--- src/rtl/v_sched.sv ---
// v_sched: registered DMA channel scheduler, 2-bit priority with round-robin inside each level.
// Optional starvation aging is enabled by defining V_SCHED_AGING_EN.
module v_sched #(
    parameter int unsigned CHANNEL_NUM = 4,
    parameter int unsigned AGE_W       = 4,
    parameter int unsigned AGE_LIMIT   = 8,
    localparam int unsigned IdW        = $clog2(CHANNEL_NUM)
) (
    input  logic                     clk,
    input  logic                     areset,
    input  logic [CHANNEL_NUM-1:0]   ch_enable_i,
    input  logic [2*CHANNEL_NUM-1:0] ch_prior_i,
    input  logic [CHANNEL_NUM-1:0]   req_i,
    output logic                     gnt_valid_o,
    output logic [IdW-1:0]           gnt_id_o,
    output logic [CHANNEL_NUM-1:0]   gnt_o,
    input  logic                     eng_ready_i,
    input  logic                     eng_done_i,
    input  logic                     eng_err_i,
    output logic                     err_valid_o,
    output logic [IdW-1:0]           err_ch_o,
    output logic                     busy_o
);

    if (CHANNEL_NUM < 2) begin : g_bad_channel_num
        $error("CHANNEL_NUM must be at least 2");
    end
    if (AGE_LIMIT >= (64'd1 << AGE_W)) begin : g_bad_age_limit
        $error("AGE_LIMIT must fit in AGE_W bits");
    end

    typedef enum logic [1:0] {StIdle, StArb, StGrant, StWaitDone} state_e;

    state_e                 state_q;
    logic [IdW-1:0]         ptr_q;
    logic [CHANNEL_NUM-1:0] elig;
    logic [1:0]             ep [CHANNEL_NUM];
    logic                   win_found;
    logic [IdW-1:0]         win_id;
    logic [1:0]             win_pr;
    logic [CHANNEL_NUM-1:0] win_onehot;
    int unsigned            scan_idx;
    logic [IdW-1:0]         scan_sel;

    assign elig   = req_i & ch_enable_i;
    assign busy_o = (state_q != StIdle);

`ifdef V_SCHED_AGING_EN
    logic [AGE_W-1:0] age_q [CHANNEL_NUM];

    always_comb begin
        for (int unsigned i = 0; i < CHANNEL_NUM; i++) begin
            ep[i] = (age_q[i] == AGE_W'(AGE_LIMIT)) ? 2'd3 : ch_prior_i[2*i +: 2];
        end
    end

    // A channel ages only while it keeps requesting and keeps losing arbitration.
    always_ff @(posedge clk or negedge areset) begin
        if (!areset) begin
            for (int unsigned i = 0; i < CHANNEL_NUM; i++) age_q[i] <= '0;
        end else begin
            for (int unsigned i = 0; i < CHANNEL_NUM; i++) begin
                if (!elig[i]) begin
                    age_q[i] <= '0;
                end else if (state_q == StGrant && eng_ready_i && gnt_id_o == IdW'(i)) begin
                    age_q[i] <= '0;
                end else if (state_q == StArb && win_found && win_id != IdW'(i) &&
                             age_q[i] != AGE_W'(AGE_LIMIT)) begin
                    age_q[i] <= age_q[i] + 1'b1;
                end
            end
        end
    end
`else
    always_comb begin
        for (int unsigned i = 0; i < CHANNEL_NUM; i++) ep[i] = ch_prior_i[2*i +: 2];
    end
`endif

    // Circular scan from ptr+1; a strictly higher priority is needed to displace an earlier hit.
    always_comb begin
        win_found  = 1'b0;
        win_id     = '0;
        win_pr     = '0;
        win_onehot = '0;
        scan_idx   = 0;
        scan_sel   = '0;
        for (int unsigned k = 1; k <= CHANNEL_NUM; k++) begin
            scan_idx = 32'(ptr_q) + k;
            if (scan_idx >= CHANNEL_NUM) scan_idx = scan_idx - CHANNEL_NUM;
            scan_sel = IdW'(scan_idx);
            if (elig[scan_sel] && (!win_found || ep[scan_sel] > win_pr)) begin
                win_found = 1'b1;
                win_id    = scan_sel;
                win_pr    = ep[scan_sel];
            end
        end
        win_onehot[win_id] = win_found;
    end

    always_ff @(posedge clk or negedge areset) begin
        if (!areset) begin
            state_q     <= StIdle;
            gnt_valid_o <= 1'b0;
            gnt_id_o    <= '0;
            gnt_o       <= '0;
            err_valid_o <= 1'b0;
            err_ch_o    <= '0;
            ptr_q       <= IdW'(CHANNEL_NUM - 1);
        end else begin
            err_valid_o <= 1'b0;
            unique case (state_q)
                StIdle: begin
                    if (|elig) state_q <= StArb;
                end
                StArb: begin
                    if (win_found) begin
                        gnt_id_o    <= win_id;
                        gnt_o       <= win_onehot;
                        gnt_valid_o <= 1'b1;
                        state_q     <= StGrant;
                    end else begin
                        state_q <= StIdle;
                    end
                end
                StGrant: begin
                    if (eng_ready_i) begin
                        gnt_valid_o <= 1'b0;
                        state_q     <= StWaitDone;
                    end else if (!elig[gnt_id_o]) begin
                        gnt_valid_o <= 1'b0;
                        gnt_o       <= '0;
                        state_q     <= StArb;
                    end
                end
                StWaitDone: begin
                    if (eng_done_i) begin
                        ptr_q <= gnt_id_o;
                        gnt_o <= '0;
                        if (eng_err_i) begin
                            err_valid_o <= 1'b1;
                            err_ch_o    <= gnt_id_o;
                        end
                        state_q <= (|elig) ? StArb : StIdle;
                    end
                end
                default: state_q <= StIdle;
            endcase
        end
    end

endmodule
--- config.mk ---
export PLATFORM = ihp-sg13g2
export DESIGN_NAME = v_sched
export DESIGN_NICKNAME = d
export VERILOG_FILES = /design/src/rtl/v_sched.sv
export SDC_FILE = /design/constraint.sdc
export NUM_CORES = 1
export LEC_CHECK = 0
export ABC_AREA = 1
export BUFFER_PORTS_ARGS = -buffer_cell sg13g2_buf_2
export CAP_MARGIN = 20
export CORE_UTILIZATION = 50
export CTS_BUF_LIST = sg13g2_buf_8
export CTS_CLUSTER_DIAMETER = 150
export CTS_CLUSTER_SIZE = 8
export DETAILED_ROUTE_END_ITERATION = 8
export PLACE_DENSITY = 0.81
export SLEW_MARGIN = 30
export SYNTH_ARGS = -nofsm -noshare
export SYNTH_HDL_FRONTEND = slang
export SYNTH_SLANG_ARGS = --single-unit
--- constraint.sdc ---
create_clock -name clk -period 2.75 [get_ports clk]
set_input_delay 0.4125 -clock clk [delete_from_list [all_inputs] [get_ports clk]]
set_output_delay 0.4125 -clock clk [all_outputs]
set_load 0.005 [all_outputs]
==> out/qor.csv, run 1 <==
stage;metric;value;unit
route;drt pass-1 iters;4;
hold_path;worst hold path type;register to register;
route;initial DRC count;73;
placed_design;Final HPWL DP;3760;um
synth;area leader, netlist;dfrbpq_1;
floorplan;total core area;0.00432;mm2
global_route;antenna violations before repair;0;
route;routed wl Metal4;102;um
global_route;largest net degree at the start of global routing;9;
route;highest routed layer;Metal4;
cts;TritonCTS clock tree;built;
layout;share of cells above drive strength 1;20.3;%
floorplan;tap cells;0;
hold_path;Min-Delay Endpoint;gnt_o[0]$_DFFE_PN0P_;
route;DRT Wirelength;4570;um
route;Metal3 wire len;2060;um
synth;register area share after synthesis;30.1;%
floorplan;Die H;103;um
sta;max-slew violation count;0;
sta;min Tclk post-route;2.44;ns
synth;Main synth FF type;dfrbpq_1;
power;Pwr per Cell Area;530;mW/mm2
power;sequential share of power;32.0;%
setup_path;Setup CP Type;register to register;
sta;Hold Vio Cnt, Final;0;
setup_path;reg-to-reg endpoint;gnt_o[1]$_DFFE_PN0P_;
setup_path;worst endpoint data arrival time;2.45;ns
setup_path;critical-path maximum fanout;8;
route;Metal2 wire length;2410;um
placed_design;IO Port Bufs;31;
sta;Fmax achieved;0.410;GHz
hold_path;Hold Crit Start;gnt_o[0]$_DFFE_PN0P_;
setup_path;R2R depth;25;
synth;dominant cells by area after synthesis;dfrbpq_1 30%, nand2_1 20%, a21oi_1 8.0%;
sta;Post-Route Setup TNS;0;ns
power;Leak;0.111;uW
power;logic gate share of total power;59.2;%
floorplan;num rows;17;
placed_design;Placed Cells;237;
floorplan;I/O pins;32;
global_route;vias in the first global route;1330;
route;vias per cell;5.65;
layout;Final Instance Count excl. Fillers;251;
cts;Worst-Skew Late Latency;0.13;ns
synth;syn_nets;226;
power;maximum vdd drop;6.18;mV
sta;Worst Tran Pin Value;0.305;ns
synth;FF+latch count, synth;14;
setup_path;crit path from;ptr_q[0]$_DFFE_PN1P_;
global_route;All-Layer GR Usage;6.15;%
setup_path;CP required;2.76;ns
hold_path;hold-critical path depth;2;
layout;NumNets Final;274;
sta;post-route clock period utilization;88.6;%
route;WL/cell;18.2;um
run_status;status;complete, no violations;
route;DRC errors left;0;
floorplan;Initial Utilization;52.8;%
floorplan;die area;0.0105;mm2
synth;syn_area_per_cell;11.1;um2
power;sw frac;41.9;%
power;Net Switching;601;uW
sta;final setup vio count;0;
synth;Gate Count Post-Synth;205;
cts;TritonCTS Buffers;3;
synth;number of distinct library cells after synthesis;21;
placed_design;placer congestion estimate;0.516;
route;Via Count;1417;
layout;number of antenna diodes;0;
sta;max-fanout violation count;0;
sta;Slew headroom;87.8;%
synth;yosys synthesis warning count;1;
cts;H-tree Lvls;1;
sta;RSZ-0062 raised after global routing;no;
job;Max-Cap Viols;0;
setup_path;CP Launch Type;register;
cts;clk sinks;14;
sta;Worst Skew;0.000589;ns
layout;Area growth, synth to finish;18.7;%
cts;clock tree buffer depth;2;
floorplan;Die Width;103;um
power;Clk pwr share;8.8;%
global_route;first-pass GRT wire length;7420;um
setup_path;crit end category;register;
power;internal cell power;832;uW
synth;Mapped Area;0.00228;mm2
setup_path;worst r2r src;ptr_q[0]$_DFFE_PN1P_;
route;post-route ant nets;0;
cts;Reg clk slew, reported paths;0.03;ns
cts;Clock Tree Root;buf_8;
setup_path;flop2flop setup slack;0.31;ns
cts;Post-CTS Hold Fix Bufs;0;
synth;top-area cell type share of the netlist area;30.1;%
global_route;total congestion overflow;0;
## kinds of logic (layout without fill, tap and decap cells)
kind of cell	Yosys count	count (layout)	synth area share [%]
compound gates	38	38	16.0
flops	14	14	30.1
buf+inv	25	71	7.17
xor+xnor	1	1	0.637
mux	3	3	2.39
simple gates	124	124	43.7
## layer usage
| metal | global-route usage (%) | up-vias |
|---|---|---|
| Metal5 | 0 | - |
| Metal1 | - | 760 |
| Metal3 | 9.87 | 24 |
| Metal4 | 0 | 0 |
| Metal2 | 15.5 | 633 |
## critical path, cell delays in order, from the launching register on
cell and delay, ns:
dfrbpq_2 0.22, buf_2 0.11, buf_2 0.12, o21ai_1 0.10
o21ai_1 0.19, buf_1 0.12, buf_1 0.07, buf_1 0.06
buf_1 0.06, buf_1 0.06, buf_1 0.07, nand2_2 0.05
nand2_1 0.06, a21oi_1 0.07, nand2_2 0.07, nand2_2 0.08
nand2_1 0.04, nor2b_1 0.10, nand2_1 0.07, nand2_2 0.06
o21ai_1 0.16, nand2_2 0.07, nand2_2 0.12, nor2_2 0.09
nand2_1 0.07, nand2_1 0.04
## power groups by stage
stage,clock network (uW),registers [uW],logic (uW)
after floorplan,0,446,623
after global routing,135,468,968
final,126,459,848
after detailed placement,0,460,789
after global placement,0,458,778
after CTS,127,458,793
## state kept, by name, summed over array words and instances (netlist names)
signal	cells
state_q	2
err_valid_o	1
gnt_o	4
err_ch_o	2
ptr_q	2
gnt_id_o	2
gnt_valid_o	1
## Yosys cell counts, types with 3 or more instances
master,count
nor2_1,18
and2_1,4
o21ai_1,13
dfrbpq_1,14
mux2_1,3
nand3_1,17
inv_1,21
nand2b_1,6
nand2_1,63
a21oi_1,20
nor2b_1,5
nand2_2,8
## what timing repair did
item / in CTS / in global routing
gates resized for setup: 0 / 3
setup buffers: 0 / 11
endpoints found under the setup margin: 0 / 9
## placed cells by master (no fill, tap or decap), types with 3 or more instances in the layout
cell type  instances
mux2_1             3
buf_8              3
nand2_2            8
o21ai_1           13
nand2_1           63
nor2_1            18
a21oi_1           20
nor2b_1            5
nand2b_1           6
nand3_1           17
buf_2             34
inv_1             21
dfrbpq_1          13
and2_1             4
buf_1             12
## through the flow
stage	hold WS [ns]	total power, uW	utilization, %	area [um2]	worst slack (ns)
2_1_floorplan	0.279	1070	-	2280	0.652
3_3_place_gp	0.288	1240	59.0	2550	0.210
3_5_place_dp	0.291	1250	59.0	2550	0.149
4_1_cts	0.300	1380	60.6	2620	0.134
5_1_grt	0.316	1570	62.6	2710	0.0353
6_report	0.295	1430	62.6	2710	0.313
## cell type report
class | instances | area, um2
fill | 254 | 1610
timing repair buffer | 46 | 396
multi-input combinational | 166 | 1430
sequential | 14 | 688
inverter | 22 | 122
clock buffer | 3 | 70.8
## how the worst max path moves through the flow
| stage | endpoint | slack, ns | cells after the start |
|---|---|---|---|
| 3_5_place_dp | gnt_o[1]$_DFFE_PN0P_ | 0.15 | 23 |
| 5_1_grt | gnt_o[1]$_DFFE_PN0P_ | 0.04 | 23 |
| 2_1_floorplan | gnt_o[0]$_DFFE_PN0P_ | 0.65 | 22 |
| 4_1_cts | gnt_o[1]$_DFFE_PN0P_ | 0.13 | 23 |
| 3_3_place_gp | gnt_o[1]$_DFFE_PN0P_ | 0.21 | 23 |
| 6_report | gnt_o[1]$_DFFE_PN0P_ | 0.31 | 25 |
Power figures use the tool's default switching activity.
==> inputs of run 2 (changes only) <==
--- a/config.mk
+++ b/config.mk
@@ -9,7 +9,7 @@
 export BUFFER_PORTS_ARGS = -buffer_cell sg13g2_buf_2
 export CAP_MARGIN = 20
 export CORE_UTILIZATION = 50
-export CTS_BUF_LIST = sg13g2_buf_8
+export CTS_BUF_LIST = sg13g2_buf_4 sg13g2_buf_8 sg13g2_buf_16
 export CTS_CLUSTER_DIAMETER = 150
 export CTS_CLUSTER_SIZE = 8
 export DETAILED_ROUTE_END_ITERATION = 8
==> run 2 against run 1 <==
Against the previous run:
- register-to-register slack about the same
- sequential share of layout area up 0.26 points
- global-route usage about the same
- via count down 0.92%
- worst hold slack better by 0.0049 ns
- sequential power about the same
- maximum frequency up 0.46%
- first-iteration DRC count down 6.8%
- total power down 3.2%
- design area down 1.0%
- flip-flop and latch count unchanged
- critical endpoint unchanged
- highest routed layer unchanged
==> out/qor.csv, run 2 (synthesis gave the netlist of run 1 again) <==
stage;metric;value;unit
sta;final setup vio count;0;
sta;min Tclk post-route;2.43;ns
layout;Final Util;62.0;%
hold_path;Hold Crit Start;gnt_o[0]$_DFFE_PN0P_;
sta;post-route clock period utilization;88.2;%
run_status;status;complete, no violations;
setup_path;R2R depth;25;
route;drt pass-1 iters;4;
hold_path;worst hold path type;register to register;
power;internal cell power;790;uW
placed_design;Final HPWL DP;3760;um
power;logic gate share of total power;61.1;%
sta;RSZ-0062 raised after global routing;no;
cts;Post-CTS Hold Fix Bufs;0;
placed_design;DP Worst Slack;0.149;ns
cts;TritonCTS clock tree;built;
cts;Clock Tree Root;buf_4;
layout;NumNets Final;274;
route;routed wl Metal4;50;um
route;vias per cell;5.59;
route;DRC errors left;0;
power;Leak;0.111;uW
setup_path;crit end category;register;
global_route;All-Layer GR Usage;6.10;%
power;Pwr per Cell Area;518;mW/mm2
setup_path;critical-path maximum fanout;8;
layout;fill count;256;
route;initial DRC count;68;
layout;Area growth, synth to finish;17.5;%
route;Metal3 wire len;2030;um
cts;H-tree Lvls;1;
layout;Largest Register;gnt_o;
cts;Reg clk slew, reported paths;0.05;ns
sta;Fmax achieved;0.412;GHz
floorplan;num rows;17;
sta;max-fanout violation count;0;
global_route;vias in the first global route;1320;
layout;commonest non-fill, non-tap cell in the layout;nand2_1;
setup_path;reg-to-reg endpoint;gnt_o[1]$_DFFE_PN0P_;
setup_path;Setup CP Type;register to register;
global_route;largest net degree at the start of global routing;9;
sta;Worst Tran Pin Value;0.309;ns
setup_path;flop2flop setup slack;0.32;ns
sta;max-slew violation count;0;
hold_path;hold-critical path depth;2;
floorplan;total core area;0.00432;mm2
setup_path;slowest CP cell;dfrbpq_2;
route;WL/cell;18.0;um
power;Net Switching;596;uW
floorplan;Initial Utilization;52.8;%
floorplan;Die Width;103;um
route;post-route ant nets;0;
cts;clk sinks;14;
route;DRT Wirelength;4520;um
sta;Slew headroom;87.7;%
power;sw frac;43.0;%
setup_path;CP Launch Type;register;
power;maximum vdd drop;6.54;mV
layout;most frequent cells in the layout;63 x nand2_1, 34 x buf_2, 21 x inv_1, 20 x a21oi_1, 18 x nor2_1;
power;sequential share of power;33.0;%
power;Clk pwr share;5.9;%
cts;TritonCTS Buffers;3;
sta;Hold Vio Cnt, Final;0;
hold_path;Min-Delay Endpoint;gnt_o[0]$_DFFE_PN0P_;
floorplan;tap cells;0;
layout;multi-input logic area;0.00143;mm2
floorplan;Die H;103;um
route;Metal2 wire length;2440;um
sta;final setup margin;0.324;ns
placed_design;IO Port Bufs;31;
placed_design;placer congestion estimate;0.516;
floorplan;I/O pins;32;
layout;share of cells above drive strength 1;20.3;%
cts;Worst-Skew Late Latency;0.18;ns
global_route;total congestion overflow;0;
global_route;first-pass GRT wire length;7350;um
setup_path;worst r2r src;ptr_q[0]$_DFFE_PN1P_;
floorplan;die area;0.0105;mm2
global_route;antenna violations before repair;0;
layout;FF/Latch Area;688;um2
sta;Worst Skew;0.000517;ns
sta;Post-Route Setup TNS;0;ns
layout;number of antenna diodes;0;
job;Max-Cap Viols;0;
layout;max reg flops;4;
route;Via Count;1404;
setup_path;CP required;2.81;ns
cts;clock tree buffer depth;2;
setup_path;worst endpoint data arrival time;2.49;ns
setup_path;worst stage delay on the critical path;0.23;ns
## run 2: cell count changes in the layout (fill, tap and decap cells not counted)
cell / change
buf_4: +3
buf_8: -3
## run 2: worst max-delay path by stage
stage / endpoint / startpoint / depth (start not counted)
floorplan: gnt_o[0]$_DFFE_PN0P_ / ch_prior_i[7] / 22
global placement: gnt_o[1]$_DFFE_PN0P_ / ptr_q[0]$_DFFE_PN1P_ / 23
detailed placement: gnt_o[1]$_DFFE_PN0P_ / ptr_q[0]$_DFFE_PN1P_ / 23
CTS: gnt_o[1]$_DFFE_PN0P_ / ptr_q[0]$_DFFE_PN1P_ / 23
global route: gnt_o[1]$_DFFE_PN0P_ / ptr_q[0]$_DFFE_PN1P_ / 23
finish: gnt_o[1]$_DFFE_PN0P_ / ptr_q[0]$_DFFE_PN1P_ / 25
## run 2: stage by stage
stage / cell area, um2 / hold WS, ns / instances / power (uW)
after floorplan: 2280 / 0.279 / 205 / 1070
after global placement: 2550 / 0.288 / 237 / 1240
after detailed placement: 2550 / 0.291 / 237 / 1250
after CTS: 2590 / 0.306 / 240 / 1330
after global routing: 2680 / 0.323 / 251 / 1520
final: 2680 / 0.300 / 251 / 1390
## run 2: repair_timing
action                     4_1_cts  5_1_grt
gates resized for setup          0        3
setup buffers                    0       11
setup endpoints to repair        0        9
## run 2: layer usage
metal   track usage (%)  vias up  part of all wire (%)
Metal5                0        -                     0
Metal4                0        0                   1.1
Metal3             9.80       12                    45
Metal2             15.3      632                    54
Metal1                -      760                     -
## run 2: cell type report
cell class                      instances  share of cell area, %
Sequential cell                        14                   25.7
Inverter                               22                   4.54
Multi-Input combinational cell        166                   53.4
Timing Repair Buffer                   46                   14.8
Clock buffer                            3                   1.63
## run 2: critical path, delay by kind of cell, from the launching register on
family | cells | cell delay (ns)
AOI/OAI and AO/OA | 4 | 0.51
buffers and inverters | 8 | 0.66
DFF | 1 | 0.23
and+or+nand+nor | 13 | 0.93
## run 2: power by group through the flow
stage                     logic, uW  clock network (uW)  registers (uW)
after floorplan                 623                   0             446
after global placement          778                   0             458
after CTS                       792                82.7             457
final                           848                81.8             457
after global routing            963                89.9             467
after detailed placement        789                   0             460
